## config.mk

```make
export PLATFORM = asap7
export DESIGN_NAME = rv32i_multicycle_ctrl
export DESIGN_NICKNAME = d
export VERILOG_FILES = /design/src/rtl/rv32i_multicycle_ctrl.sv
export SDC_FILE = /design/constraint.sdc
export NUM_CORES = 1
export LEC_CHECK = 0
export ABC_CLOCK_PERIOD_IN_PS = 820
export CAP_MARGIN = 20
export CORE_ASPECT_RATIO = 1.75
export CORE_MARGIN = 2
export CORE_UTILIZATION = 55
export CORNER = WC
export DETAILED_ROUTE_END_ITERATION = 12
export DONT_BUFFER_PORTS = 1
export GPL_TIMING_DRIVEN = 0
export PLACE_DENSITY_LB_ADDON = 0.2
export SYNTH_ARGS = -nofsm -noshare
export SYNTH_HDL_FRONTEND = slang
export SYNTH_SLANG_ARGS = --single-unit
export TNS_END_PERCENT = 20
```

## constraint.sdc

```tcl
# times in ps, capacitances in fF
create_clock -name clk -period 820 [get_ports clk]
set_input_delay 123 -clock clk [delete_from_list [all_inputs] [get_ports clk]]
set_output_delay 123 -clock clk [all_outputs]
set_load 5 [all_outputs]
```

## src/rtl/rv32i_multicycle_ctrl.sv

```systemverilog
// Multicycle control FSM for an RV32I core: sequences fetch, decode, execute, memory and
// writeback over handshaked memories, and traps on illegal opcodes or memory timeouts.
module rv32i_multicycle_ctrl #(
    parameter int unsigned       ADDR_W   = 32,
    parameter logic [ADDR_W-1:0] RESET_PC = '0,
    parameter int unsigned       WAIT_MAX = 15,
    parameter int unsigned       CNT_W    = 32
) (
    input  logic              clk,
    input  logic              rst,
    input  logic              en,
    output logic              imem_req,
    output logic [ADDR_W-1:0] imem_addr,
    input  logic [31:0]       imem_rdata,
    input  logic              imem_valid,
    output logic              dmem_req,
    output logic              dmem_we,
    input  logic              dmem_ready,
    input  logic [31:0]       alu_result,
    input  logic              branch_taken,
    output logic [ADDR_W-1:0] pc,
    output logic [31:0]       ir,
    output logic              reg_we,
    output logic [2:0]        state,
    output logic              trap,
    output logic [1:0]        trap_cause,
    output logic [CNT_W-1:0]  retired
);

    localparam int unsigned WAIT_W = (WAIT_MAX < 1) ? 1 : $clog2(WAIT_MAX + 1);
    localparam logic [WAIT_W-1:0] WaitLast = WAIT_W'(WAIT_MAX);

    localparam logic [6:0] OpLoad   = 7'b0000011;
    localparam logic [6:0] OpStore  = 7'b0100011;
    localparam logic [6:0] OpBranch = 7'b1100011;
    localparam logic [6:0] OpJal    = 7'b1101111;
    localparam logic [6:0] OpJalr   = 7'b1100111;
    localparam logic [6:0] OpLui    = 7'b0110111;
    localparam logic [6:0] OpAuipc  = 7'b0010111;
    localparam logic [6:0] OpReg    = 7'b0110011;
    localparam logic [6:0] OpImm    = 7'b0010011;

    typedef enum logic [2:0] {
        StFetch  = 3'd0,
        StDecode = 3'd1,
        StExec   = 3'd2,
        StMem    = 3'd3,
        StWb     = 3'd4,
        StTrap   = 3'd5
    } state_e;

    state_e              state_q, state_d;
    logic [ADDR_W-1:0]   pc_q, pc_d;
    logic [31:0]         ir_q, ir_d;
    logic [CNT_W-1:0]    ret_q, ret_d;
    logic [1:0]          cause_q, cause_d;
    logic [WAIT_W-1:0]   wait_q, wait_d;
    // Set once en has been sampled high in FETCH; makes imem_req a pure register decode.
    logic                run_q, run_d;

    logic [6:0]          opcode;
    logic                is_load, is_store, is_branch, is_jal, is_jalr, is_legal;
    logic [ADDR_W-1:0]   pc_plus4, alu_addr;

    assign opcode   = ir_q[6:0];
    assign pc_plus4 = pc_q + ADDR_W'(4);
    assign alu_addr = alu_result[ADDR_W-1:0];

    always_comb begin
        is_load   = (opcode == OpLoad);
        is_store  = (opcode == OpStore);
        is_branch = (opcode == OpBranch);
        is_jal    = (opcode == OpJal);
        is_jalr   = (opcode == OpJalr);
        is_legal  = is_load || is_store || is_branch || is_jal || is_jalr ||
                    (opcode == OpLui) || (opcode == OpAuipc) ||
                    (opcode == OpReg) || (opcode == OpImm);
    end

    always_comb begin
        state_d = state_q;
        pc_d    = pc_q;
        ir_d    = ir_q;
        ret_d   = ret_q;
        cause_d = cause_q;
        wait_d  = wait_q;
        run_d   = run_q;
        unique case (state_q)
            StFetch: begin
                if (!run_q) begin
                    run_d = en;
                end else if (imem_valid) begin
                    ir_d    = imem_rdata;
                    run_d   = 1'b0;
                    state_d = StDecode;
                end else if (wait_q == WaitLast) begin
                    cause_d = 2'b10;
                    run_d   = 1'b0;
                    state_d = StTrap;
                end else begin
                    wait_d = wait_q + WAIT_W'(1);
                end
            end
            StDecode: begin
                if (is_legal) begin
                    state_d = StExec;
                end else begin
                    cause_d = 2'b01;
                    state_d = StTrap;
                end
            end
            StExec: begin
                if (is_load || is_store) begin
                    wait_d  = '0;
                    state_d = StMem;
                end else if (is_branch) begin
                    pc_d    = branch_taken ? alu_addr : pc_plus4;
                    ret_d   = ret_q + CNT_W'(1);
                    wait_d  = '0;
                    state_d = StFetch;
                end else begin
                    state_d = StWb;
                end
            end
            StMem: begin
                if (dmem_ready) begin
                    if (is_store) begin
                        pc_d    = pc_plus4;
                        ret_d   = ret_q + CNT_W'(1);
                        wait_d  = '0;
                        state_d = StFetch;
                    end else begin
                        state_d = StWb;
                    end
                end else if (wait_q == WaitLast) begin
                    cause_d = 2'b11;
                    state_d = StTrap;
                end else begin
                    wait_d = wait_q + WAIT_W'(1);
                end
            end
            StWb: begin
                if (is_jal) begin
                    pc_d = alu_addr;
                end else if (is_jalr) begin
                    pc_d = alu_addr & ~ADDR_W'(1);
                end else begin
                    pc_d = pc_plus4;
                end
                ret_d   = ret_q + CNT_W'(1);
                wait_d  = '0;
                state_d = StFetch;
            end
            StTrap: begin
                state_d = StTrap;
            end
            default: begin
                state_d = StFetch;
            end
        endcase
    end

    always_ff @(posedge clk or posedge rst) begin
        if (rst) begin
            state_q <= StFetch;
            pc_q    <= RESET_PC;
            ir_q    <= '0;
            ret_q   <= '0;
            cause_q <= '0;
            wait_q  <= '0;
            run_q   <= 1'b0;
        end else begin
            state_q <= state_d;
            pc_q    <= pc_d;
            ir_q    <= ir_d;
            ret_q   <= ret_d;
            cause_q <= cause_d;
            wait_q  <= wait_d;
            run_q   <= run_d;
        end
    end

    assign imem_req   = (state_q == StFetch) && run_q;
    assign imem_addr  = pc_q;
    assign dmem_req   = (state_q == StMem);
    assign dmem_we    = (state_q == StMem) && is_store;
    assign reg_we     = (state_q == StWb);
    assign trap       = (state_q == StTrap);
    assign trap_cause = cause_q;
    assign state      = state_q;
    assign pc         = pc_q;
    assign ir         = ir_q;
    assign retired    = ret_q;

endmodule

```

==> flow_metrics.tcl, run 1 <==
set metrics [dict create \
    synth_seq_cells 106 \
    drtPass1Iterations 4 \
    synth_common_cells "INVx1, DFFASRHQNx1, AO21x1" \
    synth_top_area_cell "DFFASRHQNx1" \
    nNetsFinal 837 \
    via_per_inst 7.22 \
    die_w_microns 13.6 \
    start_util_pct 56.3 \
    m2_length_microns 635 \
    syn-cell-area_sq_um 88.2 \
    ys_warn_count 1 \
    worst_slack_ps 198 \
    yosysMostFrequentCell "INVx1" \
    cts_tree "done" \
    slew_headroom_pct 48.6 \
    arrival_ps 499 \
    grt_max_degree 42 \
    path_common_cell "INVx1" \
    fin_crit_ps 622 \
    drt-initial-drc-count 174 \
    syn_area_per_cell_sq_um 0.136 \
    ios 208 \
    row_count 61 \
    fin_setup_tns_ps 0 \
    hold_ws_ps 6.17 \
    cp_slowest_cell "DFFASRHQNx1" \
    required_ps 697 \
    postCtsSetupBuffers 0 \
    grt_pass1_vias 6081 \
    power_density_nw_per_um2 1620 \
    ant_nets 0 \
    worst_clock_skew_ps 8.01 \
    synth_top_area_share_pct 45.6 \
    layout-drive-gt1-share_pct 26.6 \
    maxCapViolCount 0 \
    yosysSeqAreaShare_pct 45.6 \
    placeableCoreArea_sq_um 157 \
    die_area_sq_um 282 \
    cts.sinks 106 \
    fmax_mhz 1610 \
    io_buffers 0 \
    dp_hpwl_microns 1880 \
    final.period_utilization_pct 75.9 \
    num_antenna_cells 0 \
    r2r_cells 8 \
    syn_to_final_growth_pct 12.2 \
    worstReg2RegStart "ir[6]" \
    grt_usage_pct 9.50 \
    yosysUniqueCellTypes 36 \
    status "complete, no violations" \
    hold_viol_final 0 \
    die_h_microns 20.7 \
    htreeDepth 3 \
    wl_per_cell_microns 2.54 \
    wl_m3_microns 1160 \
    path_class "register to output pin" \
    rsz0062_at_grt "false" \
    gr-total-overflow 0 \
    num-fill-cells 871 \
    p_total_w 0.000160 \
    place.gp.congestion 0.619 \
    regToRegEndpoint "imem_addr[18]" \
    hp-class "input pin to async pin" \
    r2r_setup_slack_ps 215 \
    ctsResizeCount 0 \
    regArea_sq_um 40.2 \
    critPathLaunchType "register" \
    end_kind "output pin" \
    clock_path_buffers 2 \
    grt_pass1_wl_microns 3390 \
    crit_path_max_incr_delay_ps 107 \
    critPathBufInv 2 \
    p_leak_nw 1120 \
    synthCells 649 \
    post-place-ws_ps 224 \
    drc 0 \
    setup_viol 0 \
    ys.flop_type "DFFASRHQNx1" \
    vias 6456 \
    m4WireLength_microns 342 \
    clockRootBuffer "BUFx4" \
    cts_buffers 9 \
    tightest_slew_ps 164 \
    crit_fanout 9 \
    post-route-util_pct 63.2 \
    synthArstFlopShare_pct 100 \
    cp_cell_sequence "INVx1 -> OR3x1 -> INVx1 -> AND4x1" \
    cts_hold_buffers 0 \
    slew_viol_final 0 \
    clkLatencyLatePin_ps 98 \
    synth_area_leaders "DFFASRHQNx1, AO21x1, INVx1" \
    multi_input_area_sq_um 38.0 \
    path_clk_slew_ps 44 \
    ir_drop_mv 0.842 \
    crit_family "simple AND/OR/NAND/NOR gates" \
    routed_wl_microns 2270 \
]
cells by family (layout without fill, tap and decap cells):
kind of cell | count (synthesis) | after routing | synth area share, %
other | 1 | 106 | 0.0496
adders and majority gates | 1 | 1 | 0.149
buffers and inverters | 181 | 199 | 11.2
DFF | 106 | 106 | 45.6
and+or+nand+nor | 148 | 148 | 15.6
xor gates and xnor gates | 29 | 29 | 5.34
AOI/OAI and AO/OA | 183 | 183 | 22.0
placed cells by master, fill, tap and decap left out, drive strengths merged, types with 13 or more instances in the layout:
cell         n
AND2        18
AO21        67
OR4         15
XNOR2       28
AOI21       13
BUF         81
OR3         37
TIEHI      106
NAND2       17
OR2         17
OA21        47
NOR2        15
DFFASRHQN  106
INV        118
power breakdown:
| part | internal, W | total [W] | leakage, nW | switching (W) |
|---|---|---|---|---|
| Combinational | 0.00000258 | 0.0000116 | 848 | 0.00000820 |
| Sequential | 0.0000775 | 0.0000777 | 239 | 0 |
| Clock | 0.0000327 | 0.0000706 | 34.7 | 0.0000379 |
routing by layer:
metal	share of wire [%]	global-route usage [%]	up-vias
M5	6.2	3.82	2
M7	0	0	-
M1	-	-	2257
M6	0	0	0
M4	15	5.44	136
M2	28	16.4	3504
M3	51	20.7	557
sequential cells by signal, indices dropped and copies added, names as in the netlist:
signal and count:
imem_addr 32, ir 32, retired 32, run_q 1
state 3, trap_cause 2, wait_q 4
how the worst max path moves through the flow:
stage / from / end / slack [ps] / cells after the start
2_1_floorplan: rst / imem_addr[0] / 198 / 1
3_3_place_gp: rst / imem_addr[25] / 68 / 1
3_5_place_dp: ir[6] / imem_addr[18] / 224 / 8
4_1_cts: state[2] / dmem_we / 191 / 4
5_1_grt: state[2] / dmem_we / 173 / 4
6_report: state[2] / dmem_we / 198 / 4
final cells by class:
| class | count | share of cell area [%] |
|---|---|---|
| Clock inverter | 2 | 0.177 |
| Sequential cell | 106 | 40.6 |
| Tap cell | 122 | 3.60 |
| Multi-Input combinational cell | 361 | 38.4 |
| Timing Repair Buffer | 2 | 0.648 |
| Buffer | 65 | 4.88 |
| Inverter | 116 | 5.17 |
| Tie cell | 106 | 4.69 |
| Clock buffer | 14 | 1.80 |
stage by stage:
step           cells  area (sq um)
2_1_floorplan    754          92.7
3_3_place_gp     876          96.3
3_5_place_dp     878          97.0
4_1_cts          894          98.9
5_1_grt          894          98.9
6_report         894          98.9
No activity file was read; power rests on OpenSTA's default activity.
==> run 2: changes to the inputs <==
--- a/config.mk
+++ b/config.mk
@@ -5,7 +5,8 @@
 export SDC_FILE = /design/constraint.sdc
 export NUM_CORES = 1
 export LEC_CHECK = 0
-export ABC_CLOCK_PERIOD_IN_PS = 820
+export ABC_AREA = 1
+export ABC_CLOCK_PERIOD_IN_PS = 630
 export CAP_MARGIN = 20
 export CORE_ASPECT_RATIO = 1.75
 export CORE_MARGIN = 2
==> constraint.sdc (replaced) <==
# times in ps, capacitances in fF
create_clock -name clk -period 630 [get_ports clk]
set_input_delay 94.5 -clock clk [delete_from_list [all_inputs] [get_ports clk]]
set_output_delay 94.5 -clock clk [all_outputs]
set_load 5 [all_outputs]
==> flow_metrics.tcl, run 2 <==
set metrics [dict create \
    cts_tree "done" \
    grt_pass1_vias 6978 \
    hold_viol_final 0 \
    clock_path_buffers 2 \
    setup_viol 0 \
    placeableCoreArea_sq_um 189 \
    cts.sinks 106 \
    synth_seq_cells 106 \
    postCtsSetupBuffers 0 \
    nNetsFinal 1067 \
    ant_nets 0 \
    fmax_mhz 1750 \
    worstReg2RegStart "state[1]" \
    syn-cell-area_sq_um 106 \
    synthArstFlopShare_pct 100 \
    status "complete, no violations" \
    r2r_cells 11 \
    fin_setup_tns_ps 0 \
    yosysUniqueCellTypes 39 \
    drtPass1Iterations 4 \
    synthCells 826 \
    synth_top_area_cell "DFFASRHQNx1" \
    r2r_setup_slack_ps 58 \
    m2_length_microns 736 \
    vias 7175 \
    num-fill-cells 1081 \
    slew_viol_final 0 \
    clkLatencyLatePin_ps 99 \
    io_buffers 0 \
    path_class "register to register" \
    dp_hpwl_microns 2080 \
    regToRegEndpoint "retired[18]" \
    num_antenna_cells 0 \
    wl_m3_microns 1330 \
    start_util_pct 56.4 \
    clockRootBuffer "BUFx4" \
    path_clk_slew_ps 47 \
    tightest_slew_ps 171 \
    synth_common_cells "NOR2x1, INVx1, DFFASRHQNx1" \
    place.gp.congestion 0.577 \
    row_count 67 \
    cp_slowest_cell "DFFASRHQNx1" \
    layout_commonest_cell "NOR2x1" \
    syn_to_final_growth_pct 14.0 \
    arrival_ps 636 \
    power_density_nw_per_um2 7620 \
    die_w_microns 14.5 \
    maxCapViolCount 0 \
    cp-endpoint "retired[18]" \
    crit_fanout 10 \
    die_area_sq_um 325 \
    final_cell_mix "NOR2x1, INVx1, DFFASRHQNx1, TIEHIx1, NAND2x1" \
    crit_path_max_incr_delay_ps 134 \
    hp-class "input pin to register" \
    ios 208 \
    ir_drop_mv 3.13 \
    p_total_w 0.000924 \
    grt_max_degree 40 \
    htreeDepth 3 \
    ys_warn_count 1 \
    syn_area_per_cell_sq_um 0.129 \
    yosysSeqAreaShare_pct 37.8 \
    yosysMostFrequentCell "NOR2x1" \
    critPathBufInv 5 \
    critPathLaunchType "register" \
    m4WireLength_microns 338 \
    synth_area_leaders "DFFASRHQNx1, NOR2x1, NAND2x1" \
    wl_per_cell_microns 2.21 \
    cts_buffers 9 \
    p_leak_nw 1150 \
    grt_pass1_wl_microns 3810 \
    synth_top_area_share_pct 37.8 \
    die_h_microns 22.4 \
    drt-initial-drc-count 144 \
    end_kind "register" \
    routed_wl_microns 2510 \
    layout-drive-gt1-share_pct 21.7 \
    gr-total-overflow 0 \
    required_ps 694 \
    grt_usage_pct 9.20 \
    worst_clock_skew_ps 8.41 \
    ys.flop_type "DFFASRHQNx1" \
    cp_cell_sequence "INVx3 -> AND3x4 -> BUFx6f -> NAND2x1 -> NAND2x2 -> INVx3 -> NOR2x2 -> BUFx6f -> BUFx12f -> OAI21x1 -> OAI21x1" \
    slew_headroom_pct 46.5 \
    drc 0 \
    via_per_inst 6.32 \
    hold_ws_ps 16.6 \
    crit_start "state[1]" \
    rsz0062_at_grt "false" \
    crit_family "buffers and inverters" \
    cp_num_cells 11 \
    fin_crit_ps 572 \
    final.period_utilization_pct 90.8 \
]
[run 2: cell types whose count changed in the layout (fill, tap and decap cells not counted), moves of 15 or more]
| cell | change |
|---|---|
| OAI21x1 | +49 |
| NAND3x1 | +21 |
| NOR2x1 | +124 |
| XOR2x2 | +35 |
| OR3x1 | -36 |
| XNOR2x2 | -23 |
| OR2x2 | -15 |
| OA21x2 | -41 |
| NAND2x1 | +84 |
| BUFx2 | +33 |
[run 2: repair_timing]
action / CTS / global route
resized for setup: 0 / 0
hold endpoints to repair: 82 / 0
hold buffers: 53 / 0
[run 2: worst min-delay path by stage]
stage          cells past startpoint  slack [ps]             to      startpoint
2_1_floorplan                      1          88   imem_addr[7]    imem_addr[7]
3_3_place_gp                       1          91    retired[22]     retired[22]
3_5_place_dp                       1          93    retired[22]     retired[22]
4_1_cts                            2          15         ir[13]  imem_rdata[13]
5_1_grt                            2          10          ir[6]   imem_rdata[6]
6_report                           3          17  imem_addr[25]  alu_result[25]
[run 2: cell families after synthesis]
family	after synthesis	share of synthesized area [%]
buf+inv	192	10.5
compound gates	154	15.4
simple gates	335	30.6
xor+xnor	38	5.75
flops	106	37.8
other cells	1	0.0412
[run 2: per-layer routing]
metal  GRT usage, %  share of wire, %  vias up
M1                -                 -     2753
M5             2.74               4.2        0
M6                0                 0        0
M2             15.6                29     3866
M7                0                 0        -
M4             5.51                13      103
M3             20.7                53      453
[run 2: worst register-to-register path, stage by stage (launching register included)]
cell,delay [ps]
DFFASRHQNx1,134
INVx3,53
AND3x4,52
BUFx6f,37
NAND2x1,25
NAND2x2,39
INVx3,26
NOR2x2,36
BUFx6f,52
BUFx12f,41
OAI21x1,27
OAI21x1,14
[run 2: power breakdown]
| group | switching, W | internal [W] |
|---|---|---|
| clock | 0.0000508 | 0.0000387 |
| combinational | 0.000372 | 0.000181 |
| sequential | 0.0000604 | 0.000219 |
[run 2: per-stage QoR]
stage / cell area (sq um) / utilization (%) / cells / setup WS (ps)
6_report: 121 / 64.3 / 1136 / 58.0
4_1_cts: 121 / 64.3 / 1136 / 59.8
5_1_grt: 121 / 64.3 / 1136 / 40.4
2_1_floorplan: 111 / - / 931 / 36.9
3_3_place_gp: 115 / 60.9 / 1065 / -120
3_5_place_dp: 115 / 61.2 / 1067 / 63.9
[run 2: cell type report]
class	instances	area, sq um	area share (%)
tie cells	106	4.64	3.83
multi-input cells	527	54.9	45.3
inverters	134	6.12	5.05
plain buffers	58	5.04	4.16
flip-flops and latches	106	40.2	33.2
clock buffers	13	1.62	1.34
repair buffers	55	4.51	3.72
clock inverters	3	0.248	0.205
well taps	134	3.91	3.22
